==> config.mk <==
export PLATFORM = ihp-sg13g2
export DESIGN_NAME = rat_path_recorder
export DESIGN_NICKNAME = d
export VERILOG_FILES = /design/src/rtl/rat_path_recorder.sv
export SDC_FILE = /design/constraint.sdc
export NUM_CORES = 1
export LEC_CHECK = 0
export BUFFER_PORTS_ARGS = -buffer_cell sg13g2_buf_2
export CAP_MARGIN = 20
export CORE_MARGIN = 22
export CORE_UTILIZATION = 38
export DETAILED_ROUTE_END_ITERATION = 12
export PLACE_DENSITY_LB_ADDON = 0.05
export REMOVE_ABC_BUFFERS = 1
export SLEW_MARGIN = 20
export SYNTH_ARGS = -nofsm -noshare
export SYNTH_HDL_FRONTEND = slang
export SYNTH_SLANG_ARGS = --single-unit
==> constraint.sdc <==
create_clock -name clk -period 2.52 [get_ports clk]
set_input_delay 0.378 -clock clk [delete_from_list [all_inputs] [get_ports clk]]
set_output_delay 0.378 -clock clk [all_outputs]
set_load 0.02 [all_outputs]
==> src/rtl/rat_path_recorder.sv <==
`default_nettype none
// ============================================================================
//  Module      : rat_path_recorder
//  Description : Records the maze solver's 2-bit move stream as a LIFO path.
//                A push stores a forward step, a pop discards the top step
//                (backtracking), and push+pop together replaces the top step.
//                A rising edge on run replays the stored path, first move to
//                last, over a valid/ready interface. Completion and a sticky
//                overflow flag are also reported.
//
//  Ports       : clk          system clock, rising edge
//                rst          asynchronous active-high reset
//                push         store move_in on top of the path
//                pop          discard the top move
//                move_in[1:0] move code from the solver (opaque here)
//                run          level; its rising edge starts replay
//                clear        synchronous clear of path and status
//                out_ready    downstream accepts move_out this cycle
//                out_valid    move_out holds a valid replay move
//                move_out[1:0] replayed move code (registered)
//                replay_done  replay finished, held until clear or rst
//                overflow     sticky, a push was attempted while full
//                empty        count == 0
//                count[AW:0]  number of stored moves (0..DEPTH)
//
//  Revision    : 1.0  initial release
// ============================================================================
module rat_path_recorder #(
    parameter int DEPTH = 256,
    parameter int AW    = 8
) (
    input  logic          clk,
    input  logic          rst,
    input  logic          push,
    input  logic          pop,
    input  logic [1:0]    move_in,
    input  logic          run,
    input  logic          clear,
    input  logic          out_ready,
    output logic          out_valid,
    output logic [1:0]    move_out,
    output logic          replay_done,
    output logic          overflow,
    output logic          empty,
    output logic [AW:0]   count
);

    localparam logic [1:0]  c_record = 2'd0;
    localparam logic [1:0]  c_replay = 2'd1;
    localparam logic [1:0]  c_done   = 2'd2;
    localparam logic [AW:0] c_full   = (AW+1)'(DEPTH);

    // Path storage; contents are don't-care after reset or clear.
    logic [1:0]    r_mem [DEPTH];

    logic [1:0]    r_state;
    logic [AW:0]   r_count;
    logic [AW-1:0] r_rd_ptr;
    logic          r_run_q;
    logic          r_out_valid;
    logic [1:0]    r_move_out;
    logic          r_replay_done;
    logic          r_overflow;

    logic [1:0]    w_state;
    logic [AW:0]   w_count;
    logic [AW-1:0] w_rd_ptr;
    logic          w_out_valid;
    logic [1:0]    w_move_out;
    logic          w_replay_done;
    logic          w_overflow;

    logic          w_we;
    logic [AW-1:0] w_waddr;
    logic          w_run_rise;
    logic [AW:0]   w_count_m1;
    logic [AW-1:0] w_rd_next;

    assign w_run_rise = run & ~r_run_q;
    assign w_count_m1 = r_count - 1'b1;
    assign w_rd_next  = r_rd_ptr + 1'b1;

    // ------------------------------------------------------------------------
    // Next-state / datapath decode
    // ------------------------------------------------------------------------
    always_comb begin
        w_state       = r_state;
        w_count       = r_count;
        w_rd_ptr      = r_rd_ptr;
        w_out_valid   = r_out_valid;
        w_move_out    = r_move_out;
        w_replay_done = r_replay_done;
        w_overflow    = r_overflow;
        w_we          = 1'b0;
        w_waddr       = '0;

        case (r_state)
            c_record: begin
                // A run edge wins over any simultaneous push/pop.
                if (w_run_rise) begin
                    if (r_count == '0) begin
                        w_state       = c_done;
                        w_replay_done = 1'b1;
                    end else begin
                        w_state     = c_replay;
                        w_rd_ptr    = '0;
                        w_out_valid = 1'b1;
                        w_move_out  = r_mem[0];
                    end
                end else begin
                    case ({push, pop})
                        2'b10: begin
                            if (r_count != c_full) begin
                                w_we    = 1'b1;
                                w_waddr = r_count[AW-1:0];
                                w_count = r_count + 1'b1;
                            end else begin
                                w_overflow = 1'b1;
                            end
                        end
                        2'b01: begin
                            if (r_count != '0) begin
                                w_count = w_count_m1;
                            end
                        end
                        2'b11: begin
                            // Replace the top move; on an empty path this is a plain push.
                            w_we = 1'b1;
                            if (r_count != '0) begin
                                w_waddr = w_count_m1[AW-1:0];
                            end else begin
                                w_waddr = '0;
                                w_count = r_count + 1'b1;
                            end
                        end
                        default: ;
                    endcase
                end
            end

            c_replay: begin
                if (r_out_valid && out_ready) begin
                    if ({1'b0, r_rd_ptr} == w_count_m1) begin
                        w_state       = c_done;
                        w_out_valid   = 1'b0;
                        w_replay_done = 1'b1;
                    end else begin
                        w_rd_ptr   = w_rd_next;
                        w_move_out = r_mem[w_rd_next];
                    end
                end
            end

            c_done: begin
                w_out_valid   = 1'b0;
                w_replay_done = 1'b1;
            end

            default: begin
                w_state = c_record;
            end
        endcase

        if (clear) begin
            w_state       = c_record;
            w_count       = '0;
            w_rd_ptr      = '0;
            w_out_valid   = 1'b0;
            w_replay_done = 1'b0;
            w_overflow    = 1'b0;
            w_we          = 1'b0;
        end
    end

    // ------------------------------------------------------------------------
    // State and status registers
    // ------------------------------------------------------------------------
    always_ff @(posedge clk or posedge rst) begin
        if (rst) begin
            r_state       <= c_record;
            r_count       <= '0;
            r_rd_ptr      <= '0;
            r_run_q       <= 1'b0;
            r_out_valid   <= 1'b0;
            r_move_out    <= 2'b00;
            r_replay_done <= 1'b0;
            r_overflow    <= 1'b0;
        end else begin
            r_state       <= w_state;
            r_count       <= w_count;
            r_rd_ptr      <= w_rd_ptr;
            r_run_q       <= run;
            r_out_valid   <= w_out_valid;
            r_move_out    <= w_move_out;
            r_replay_done <= w_replay_done;
            r_overflow    <= w_overflow;
        end
    end

    // Storage array carries no reset.
    always_ff @(posedge clk) begin
        if (w_we) begin
            r_mem[w_waddr] <= move_in;
        end
    end

    assign out_valid   = r_out_valid;
    assign move_out    = r_move_out;
    assign replay_done = r_replay_done;
    assign overflow    = r_overflow;
    assign count       = r_count;
    assign empty       = (r_count == '0);

endmodule
`default_nettype wire

==> impl_metrics.env, run 1 <==
export IMPL_status="complete, but fails checks"
export IMPL_violations="fanout limit"
export IMPL_grt_pass1_wl_microns=181000
export IMPL_ios=24
export IMPL_synth_cell_types=38
export IMPL_core_sq_um=135000
export IMPL_grt_pass1_vias=21400
export IMPL_dieHeight_microns=412
export IMPL_clock_sinks=537
export IMPL_synthFlopType="dfrbpq_1"
export IMPL_drt_wl_total_microns=127000
export IMPL_yosysWarnings=1
export IMPL_instances_no_fill=3164
export IMPL_num_rows=97
export IMPL_dp_hpwl_microns=98700
export IMPL_muxShareOfSynthArea_pct=25.9
export IMPL_ir_drop_uv=10300
export IMPL_max_freq_mhz=407
export IMPL_yosys_area_share_simple_pct=10.9
export IMPL_cp_max_fo=8
export IMPL_finalClockSkew_ns=0.0129
export IMPL_ctsHtreeMaxLevel=4
export IMPL_cap_violations=0
export IMPL_die_area_sq_um=169000
export IMPL_holdWs_ns=0.128
export IMPL_synth_comb_area_leader="multiplexers"
export IMPL_fin_util_pct=44.7
export IMPL_fin_tns_setup_ns=0
export IMPL_tap_cells=0
export IMPL_synthXorXnorAreaFrac_pct=0.594
export IMPL_dr_pass1_iters=5
export IMPL_critical_path_startpoint_type="flip-flop"
export IMPL_vias=19800
export IMPL_rrSetupSlack_ns=0.06
export IMPL_maxSlewHeadroom_pct=78.3
export IMPL_drc=0
export IMPL_fin_crit_sh_pct=97.4
export IMPL_power_leakage_nw=4990
export IMPL_holdPathStages=1
export IMPL_place_inst=3055
export IMPL_endpoint_kind="flip-flop"
export IMPL_setup_viol=0
export IMPL_root_buffer="buf_16"
export IMPL_post_dp_cell_area_sq_um=55600
export IMPL_clk_latency_ns=0.35
export IMPL_synth_compound_area_share_pct=5.73
export IMPL_tightest_slew_ns=0.543
export IMPL_cts_buffers_inserted=85
export IMPL_cts_tree="done"
export IMPL_area_delta_synth_final_pct=17.1
export IMPL_worstSetupPathType="flip-flop to flip-flop"
export IMPL_grt_overflow_total=0
export IMPL_hp_class="input pin to flip-flop"
export IMPL_start_util_pct=38.1
export IMPL_pwr_density_cell_nw_per_um2=366
export IMPL_ant_nets=0
export IMPL_slew_viol_final=0
export IMPL_clk_pin_slew_worst_paths_ns=0.03
export IMPL_grt_max_degree=17
export IMPL_wl_per_cell_microns=40.3
export IMPL_via_per_inst=6.27
export IMPL_ys_ff_latch=537
export IMPL_reg2regPathDepth=11
export IMPL_final_area_sq_um=60100
export IMPL_grt_total_usage_pct=9.68
export IMPL_die_x_microns=412
export IMPL_ys_seq_area_share_pct=51.2
export IMPL_hold_violations=0
export IMPL_period_minus_slack_ns=2.46
export IMPL_drt_iter0_markers=1189
export IMPL_drive_gt1_share_pct=8.87
export IMPL_gp_congestion=0.489
export IMPL_crit_arrival_ns=2.68
export IMPL_syn_instance_count=2418
export IMPL_syn_area_per_cell_sq_um=21.2
export IMPL_ctsHoldBuffers=0
export IMPL_portBuffers=23
export IMPL_antenna_found_initial=1
export IMPL_cts_path_max_buffers=3
export IMPL_fanout_violations=2
export IMPL_syn_area_sq_um=51400
export IMPL_nNetsFinal=3155
export IMPL_worstPathRequired_ns=2.75
export IMPL_rsz0062_at_grt="no"
stage by stage:
stage | total power (W) | setup slack, ns
global placement | 0.0136 | -0.0302
global route | 0.0226 | 0.000481
CTS | 0.0221 | 0.0558
finish | 0.0220 | 0.0646
floorplan | 0.0130 | -2.81
detailed placement | 0.0136 | -0.0361
cell usage after synthesis, types with 25 or more instances:
library cell / n / area [sq um]
a21oi_1: 68 / 617
a221oi_1: 40 / 581
a22oi_1: 51 / 553
and2_1: 33 / 299
buf_1: 110 / 798
buf_2: 73 / 662
buf_4: 60 / 871
dfrbpq_1: 537 / 26300
inv_1: 31 / 169
mux2_1: 600 / 10900
mux4_1: 64 / 2440
nand2_1: 101 / 733
nand2b_1: 49 / 445
nand3_1: 54 / 490
nor2_1: 108 / 784
nor2_2: 42 / 457
nor2b_1: 43 / 390
nor3_1: 25 / 227
o21ai_1: 96 / 871
or2_1: 104 / 943
sequential cells by signal, summed over array words and instances, names as in the netlist:
signal / count
r_mem: 512
count: 9
r_rd_ptr: 8
move_out: 2
r_state: 2
out_valid: 1
overflow: 1
r_run_q: 1
replay_done: 1
cell usage in the layout (no fill, tap or decap), types with 32 or more instances in the layout:
cell type  count
mux2_1       600
dfrbpq_1     536
tiehi        512
buf_1        261
nor2_1       108
or2_1        104
nand2_1      100
buf_16        98
buf_2         97
o21ai_1       96
a21oi_1       68
mux4_1        64
nand3_1       54
a22oi_1       51
nand2b_1      48
nor2b_1       43
nor2_2        42
a221oi_1      40
and2_1        32
per-layer routing:
| layer | GRT usage [%] | wire length, microns | up-vias |
|---|---|---|---|
| Metal1 | - | - | 10000 |
| Metal2 | 22.3 | 62900 | 9429 |
| Metal4 | 0.0987 | 2990 | 6 |
| Metal5 | 0 | 83 | - |
| Metal3 | 16.8 | 61400 | 381 |
logic make-up (layout without fill, tap and decap cells):
kind of cell / Yosys count / after routing
flip-flops: 537 / 537
XOR/XNOR: 21 / 21
other: 1 / 518
multiplexers: 664 / 664
AO/OA/AOI/OAI: 280 / 280
AND/OR/NAND/NOR: 628 / 628
buffers and inverters: 287 / 516
path summary, 6_finish.rpt:
kind                                         start                 endpoint
max                        r_rd_ptr[1]$_DFFE_PP0P_  move_out[0]$_DFFE_PP0P_
max reg2reg                r_rd_ptr[1]$_DFFE_PP0P_  move_out[0]$_DFFE_PP0P_
min in group asynchronous                      rst    out_valid$_DFFE_PP0P_
min reg2reg                replay_done$_DFFE_PP0P_  replay_done$_DFFE_PP0P_
min                                            run        r_run_q$_DFF_PP0_
max in group asynchronous                      rst  r_rd_ptr[3]$_DFFE_PP0P_
area by class of cell:
cell class,count,area (sq um)
clock buffer,98,4450
fill,7853,74500
tie,512,3720
multi-input combinational,1593,22200
inverter,31,171
timing repair buffer,386,3260
antenna,6,32.7
clock inverter,1,5.44
sequential,537,26300
timing repair:
| item | in CTS | in global routing |
|---|---|---|
| pin swaps | 1 | 1 |
| setup endpoints to repair | 1 | 17 |
| gates resized for setup | 0 | 10 |
| setup buffers | 1 | 3 |
power breakdown:
part	total (W)	internal (W)	switching, W
logic	0.00153	0.000534	0.000992
registers	0.0120	0.0119	0.000124
clock network	0.00846	0.00564	0.00281
total	0.0220	0.0181	0.00393
worst max-delay path, cell delays in order (launching register included):
cell and delay (ns):
dfrbpq_1 0.28, buf_2 0.18, buf_2 0.21, mux4_1 0.30, o21ai_1 0.24, a221oi_1 0.24
o21ai_1 0.13, nand3_1 0.18, buf_1 0.13, a221oi_1 0.16, and4_1 0.23, nor3_1 0.06
Note: power is estimated with default switching activity, not from simulation.
==> inputs of run 2 (changes only) <==
- CORE_UTILIZATION: 38 -> 63
- REMOVE_ABC_BUFFERS: 1 -> default
==> run 2 against run 1 <==
Effect of this change:
- register-to-register slack improved by 0.03 ns
- clock power decreased by 1%
- largest power group unchanged
- clock skew decreased by 0.0063 ns
- critical endpoint is now r_mem[253][1]$_DFFE_PP_
- first-iteration DRC count increased by 28%
- sequential power about the same
- the run still ends with fanout limit unresolved
- final cell count decreased by 0.60%
- sequential cell count unchanged
- utilization increased by 29 points
- wire length decreased by 11%
==> impl_metrics.env, run 2 (same netlist as run 1, synthesis figures left out) <==
export IMPL_grt_max_degree=17
export IMPL_start_util_pct=63.5
export IMPL_period_minus_slack_ns=2.43
export IMPL_grt_pass1_vias=21300
export IMPL_gp_congestion=0.525
export IMPL_portBuffers=23
export IMPL_endpoint_kind="flip-flop"
export IMPL_worstHoldStart="run"
export IMPL_drt_wl_total_microns=114000
export IMPL_fin_util_pct=74.1
export IMPL_num_rows=75
export IMPL_antenna_found_initial=0
export IMPL_slew_viol_final=0
export IMPL_layout_commonest_cell="mux2_1"
export IMPL_reg2regPathDepth=10
export IMPL_tightest_slew_ns=0.537
export IMPL_cts_tree="done"
export IMPL_worstPathRequired_ns=2.72
export IMPL_power_leakage_nw=1700
export IMPL_dieHeight_microns=330
export IMPL_maxSlewHeadroom_pct=78.6
export IMPL_timing_rr_end="r_mem[253][1]$_DFFE_PP_"
export IMPL_tap_cells=0
export IMPL_vias=20700
export IMPL_nNetsFinal=3142
export IMPL_clk_latency_ns=0.33
export IMPL_ir_drop_uv=5410
export IMPL_p_seq_share_pct=55.0
export IMPL_multi_input_area_sq_um=22200
export IMPL_max_freq_mhz=412
export IMPL_grt_pass1_wl_microns=168000
export IMPL_fin_crit_sh_pct=96.3
export IMPL_cts_path_max_buffers=3
export IMPL_critical_path_startpoint_type="flip-flop"
export IMPL_clock_sinks=537
export IMPL_power_internal_w=0.0181
export IMPL_final_cell_mix="600 x mux2_1, 537 x dfrbpq_1, 512 x tiehi"
export IMPL_root_buffer="buf_16"
export IMPL_finalClockSkew_ns=0.00657
export IMPL_violations="fanout limit"
export IMPL_rrSetupSlack_ns=0.09
export IMPL_grt_total_usage_pct=13.6
export IMPL_hp_class="input pin to flip-flop"
export IMPL_antennaDiodeCount=0
export IMPL_clk_pin_slew_worst_paths_ns=0.03
export IMPL_dp_hpwl_microns=87600
export IMPL_area_delta_synth_final_pct=16.7
export IMPL_power_switching_w=0.00381
export IMPL_cap_violations=0
export IMPL_largest_reg_flops=512
export IMPL_wl_per_cell_microns=36.2
export IMPL_fin_tns_setup_ns=0
export IMPL_worstHoldEndpoint="r_run_q$_DFF_PP0_"
export IMPL_drc=0
export IMPL_ios=24
export IMPL_dr_pass1_iters=5
export IMPL_status="complete, but fails checks"
export IMPL_register_area_sq_um=26300
export IMPL_cts_buffers_inserted=85
export IMPL_ctsHtreeMaxLevel=4
export IMPL_hold_violations=0
export IMPL_die_x_microns=330
export IMPL_core_sq_um=80800
export IMPL_pwr_density_cell_nw_per_um2=365
export IMPL_share_comb_of_total_power_pct=6.9
export IMPL_cp_max_fo=8
export IMPL_clkPwrFrac_pct=38.1
export IMPL_fillCellCount=3339
export IMPL_drive_gt1_share_pct=8.33
export IMPL_setup_viol=0
export IMPL_crit_arrival_ns=2.63
export IMPL_holdPathStages=1
export IMPL_rsz0062_at_grt="no"
export IMPL_cts_setup_buffers=0
export IMPL_die_area_sq_um=109000
export IMPL_fanout_violations=1
export IMPL_holdWs_ns=0.151
export IMPL_swShare_pct=17.4
export IMPL_instances_no_fill=3145
export IMPL_via_per_inst=6.59
export IMPL_drt_iter0_markers=1517
export IMPL_grt_overflow_total=0
export IMPL_place_inst=3046
export IMPL_regMostFlops="r_mem"
export IMPL_ctsHoldBuffers=0
export IMPL_ant_nets=0
export IMPL_worstSetupPathType="flip-flop to flip-flop"
export IMPL_reg2reg_from="r_state[1]$_DFFE_PP0P_"
-- run 2: changes by cell type in the layout (fill, tap and decap cells not counted), moves of 4 or more --
| cell | delta |
|---|---|
| buf_2 | -6 |
| buf_1 | +4 |
| antennanp | -6 |
| buf_4 | -10 |
-- run 2: through the flow --
| step | total power, W | setup slack, ns | cell area [sq um] |
|---|---|---|---|
| 2_1_floorplan | 0.0133 | 0.581 | 55100 |
| 3_3_place_gp | 0.0135 | 0.0571 | 55500 |
| 3_5_place_dp | 0.0136 | 0.00668 | 55500 |
| 4_1_cts | 0.0218 | 0.114 | 59900 |
| 5_1_grt | 0.0223 | 0.00306 | 59900 |
| 6_report | 0.0219 | 0.0923 | 59900 |
-- run 2: power groups by stage --
stage / sequential (W) / combinational [W] / clock (W)
2_1_floorplan: 0.0121 / 0.00118 / 0
3_3_place_gp: 0.0121 / 0.00141 / 0
3_5_place_dp: 0.0121 / 0.00145 / 0
4_1_cts: 0.0120 / 0.00145 / 0.00833
5_1_grt: 0.0121 / 0.00163 / 0.00864
6_report: 0.0120 / 0.00150 / 0.00835
-- run 2: area by class of cell --
cell class	count	share of cell area (%)
flip-flops and latches	537	43.9
multi-input cells	1593	37.1
clock buffers	98	7.42
tie cells	512	6.20
repair buffers	373	5.12
inverters	31	0.282
clock inverters	1	0.00908
-- run 2: worst max path at each step --
stage               cells after the start                 endpoint              startpoint  slack, ns
floorplan                              14  r_mem[114][0]$_DFFE_PP_    count[0]$_DFFE_PP0P_       0.58
global placement                       11  r_mem[221][0]$_DFFE_PP_                     run       0.06
detailed placement                     11  r_mem[221][1]$_DFFE_PP_                     run      0.007
CTS                                     9   r_mem[83][0]$_DFFE_PP_    count[1]$_DFFE_PP0P_       0.11
global route                           10  r_mem[163][1]$_DFFE_PP_  r_state[1]$_DFFE_PP0P_      0.003
finish                                 10  r_mem[253][1]$_DFFE_PP_  r_state[1]$_DFFE_PP0P_       0.09
-- run 2: critical path: stages, from the launching register on --
cell and delay (ns):
dfrbpq_1 0.20, nor2_2 0.09, nor2b_1 0.25, nand2_2 0.16, nor2_1 0.08, o21ai_1 0.15, nor2_1 0.35, nand2_1 0.39
buf_2 0.29, or2_1 0.18, mux2_1 0.15
-- run 2: metal layers --
layer   wire, microns  global-route usage (%)  vias up
Metal1              -                       -    10000
Metal2          56500                    32.7     9867
Metal3          50400                    21.8      808
Metal4           6550                   0.873       32
Metal5            521                   0.155        -
-- run 2: what timing repair did --
| action | 4_1_cts | 5_1_grt |
|---|---|---|
| hold endpoints to repair | 0 | 0 |
| resized for setup | 0 | 5 |
| endpoints found under the setup margin | 0 | 18 |
==> inputs of run 3 (changes only) <==
- clock period: 2.52 -> 2.25 ns (I/O delays scaled with it)
==> run 3 against run 2 <==
Effect of this change:
- non-clock buffer count grew 42
- largest cell class unchanged
- critical path type unchanged
- clock-buffer cell count is the same
- register-to-register slack is essentially flat
- critical path depth grew 4
- die area is the same
- clock skew grew 0.0049 ns
- final cell count grew 1.3%
- largest power group unchanged
- power grew 12%
- the flow still finishes with violations (fanout limit)
- maximum frequency grew 13%
- hold slack lost 0.040 ns
==> impl_metrics.env, run 3 (same netlist as run 1, synthesis figures left out) <==
export IMPL_status="complete, but fails checks"
export IMPL_violations="fanout limit"
export IMPL_rsz0062_at_grt="no"
export IMPL_reg2regPathDepth=14
export IMPL_critical_path_startpoint_type="flip-flop"
export IMPL_antenna_found_initial=0
export IMPL_period_minus_slack_ns=2.15
export IMPL_cap_violations=0
export IMPL_startpoint="r_rd_ptr[2]$_DFFE_PP0P_"
export IMPL_area_delta_synth_final_pct=18.0
export IMPL_die_area_sq_um=109000
export IMPL_dp_hpwl_microns=86200
export IMPL_worstHoldStart="run"
export IMPL_cp_top_family="buffers and inverters"
export IMPL_dr_pass1_iters=5
export IMPL_max_freq_mhz=464
export IMPL_drc=0
export IMPL_vias=20600
export IMPL_ir_drop_uv=8260
export IMPL_tightest_slew_ns=0.369
export IMPL_maxSlewHeadroom_pct=85.3
export IMPL_power_internal_w=0.0203
export IMPL_clock_sinks=537
export IMPL_nNetsFinal=3184
export IMPL_setup_viol=0
export IMPL_share_comb_of_total_power_pct=7.0
export IMPL_wl_per_cell_microns=35.4
export IMPL_hold_violations=0
export IMPL_hp_class="input pin to flip-flop"
export IMPL_fin_crit_sh_pct=95.8
export IMPL_ios=24
export IMPL_root_buffer="buf_16"
export IMPL_start_util_pct=63.5
export IMPL_slowest_stage="dfrbpq_1"
export IMPL_finalClockSkew_ns=0.0115
export IMPL_antennaDiodeCount=0
export IMPL_die_x_microns=330
export IMPL_cts_tree="done"
export IMPL_tap_cells=0
export IMPL_worstSetupPathType="flip-flop to flip-flop"
export IMPL_pwr_density_cell_nw_per_um2=405
export IMPL_drive_gt1_share_pct=9.60
export IMPL_portBuffers=23
export IMPL_ctsHtreeMaxLevel=4
export IMPL_fillCellCount=3218
export IMPL_max_stage_delay_ns=0.26
export IMPL_layout_commonest_cell="mux2_1"
export IMPL_timing_rr_end="r_rd_ptr[3]$_DFFE_PP0P_"
export IMPL_drt_iter0_markers=1236
export IMPL_crit_top_cell="buf_1"
export IMPL_rrSetupSlack_ns=0.1
export IMPL_critical_path_buf_inv_count=5
export IMPL_grt_pass1_vias=21300
export IMPL_core_sq_um=80800
export IMPL_via_per_inst=6.47
export IMPL_worstPathRequired_ns=2.46
export IMPL_final_cell_mix="600 x mux2_1, 535 x dfrbpq_1, 512 x tiehi"
export IMPL_cts_buffers_inserted=85
export IMPL_crit_arrival_ns=2.37
export IMPL_gp_congestion=0.511
export IMPL_ctsHoldBuffers=0
export IMPL_power_leakage_nw=1690
export IMPL_holdWs_ns=0.110
export IMPL_endpoint_kind="flip-flop"
export IMPL_num_rows=75
export IMPL_fin_util_pct=75.0
export IMPL_p_seq_share_pct=54.9
export IMPL_grt_overflow_total=0
export IMPL_instances_no_fill=3187
export IMPL_worstPathCellList="buf_4, buf_1, xnor2_1, mux2_1, o21ai_1, and4_1, o21ai_1, buf_1, nand3b_1, buf_4, buf_1, nand2b_1, a21oi_1, a21o_1"
export IMPL_largest_reg_flops=512
export IMPL_cts_path_max_buffers=3
export IMPL_drt_wl_total_microns=113000
export IMPL_dieHeight_microns=330
export IMPL_p_total_w=0.0246
export IMPL_ant_nets=0
export IMPL_slew_viol_final=0
export IMPL_regMostFlops="r_mem"
export IMPL_reg2reg_from="r_rd_ptr[2]$_DFFE_PP0P_"
export IMPL_power_switching_w=0.00428
export IMPL_fin_tns_setup_ns=0
export IMPL_clk_latency_ns=0.34
export IMPL_grt_total_usage_pct=13.5
export IMPL_holdPathStages=1
export IMPL_cp_max_fo=8
export IMPL_clkPwrFrac_pct=38.2
export IMPL_place_inst=3078
export IMPL_grt_max_degree=17
export IMPL_swShare_pct=17.4
export IMPL_fanout_violations=1
export IMPL_grt_pass1_wl_microns=166000
export IMPL_clk_pin_slew_worst_paths_ns=0.03
export IMPL_worstHoldEndpoint="r_run_q$_DFF_PP0_"
## run 3: per-layer routing
| layer | share of wire, % | wire length (microns) | track usage [%] |
|---|---|---|---|
| Metal5 | 0.14 | 154 | 0 |
| Metal4 | 5.1 | 5760 | 1.02 |
| Metal3 | 45 | 50400 | 21.6 |
| Metal2 | 50 | 56600 | 32.5 |
## run 3: repair_timing
item	4_1_cts	5_1_grt
setup endpoints to repair	1	106
gates resized for setup	2	24
setup buffers	0	10
pin swaps	0	7
## run 3: final cells by class
type	count	area [sq um]	area share (%)
Multi-Input combinational cell	1593	22200	36.7
Sequential cell	537	26300	43.4
Inverter	31	169	0.278
Timing Repair Buffer	415	3740	6.17
Clock inverter	1	5.44	0.00898
Clock buffer	98	4450	7.33
Tie cell	512	3720	6.13
## run 3: worst max-delay path by stage
stage,end,slack [ns],cells after the start
2_1_floorplan,r_mem[114][0]$_DFFE_PP_,0.31,14
3_3_place_gp,move_out[1]$_DFFE_PP0P_,0.02,12
3_5_place_dp,move_out[0]$_DFFE_PP0P_,-0.01,13
4_1_cts,move_out[0]$_DFFE_PP0P_,0.009,13
5_1_grt,replay_done$_DFFE_PP0P_,0.002,12
6_report,r_rd_ptr[3]$_DFFE_PP0P_,0.1,14
## run 3: power groups by stage
stage	combinational [W]	clock, W	sequential [W]
2_1_floorplan	0.00132	0	0.0136
3_3_place_gp	0.00161	0	0.0136
3_5_place_dp	0.00163	0	0.0136
4_1_cts	0.00165	0.00936	0.0135
5_1_grt	0.00186	0.00970	0.0135
6_report	0.00171	0.00938	0.0135
## run 3: stage by stage
step / worst slack, ns / cell area (sq um)
final: 0.0956 / 60600
after global routing: 0.00170 / 60600
after CTS: 0.00892 / 60500
after detailed placement: -0.0120 / 56000
after global placement: 0.0175 / 56000
after floorplan: 0.311 / 55100
## run 3: worst register-to-register path, stage delays in order, from the launching register on
cell      delay [ns]
dfrbpq_1        0.26
buf_4           0.19
buf_1           0.17
xnor2_1         0.15
mux2_1          0.19
o21ai_1         0.11
and4_1          0.18
o21ai_1         0.18
buf_1           0.12
nand3b_1        0.05
buf_4           0.12
buf_1           0.08
nand2b_1        0.07
a21oi_1         0.06
a21o_1          0.11
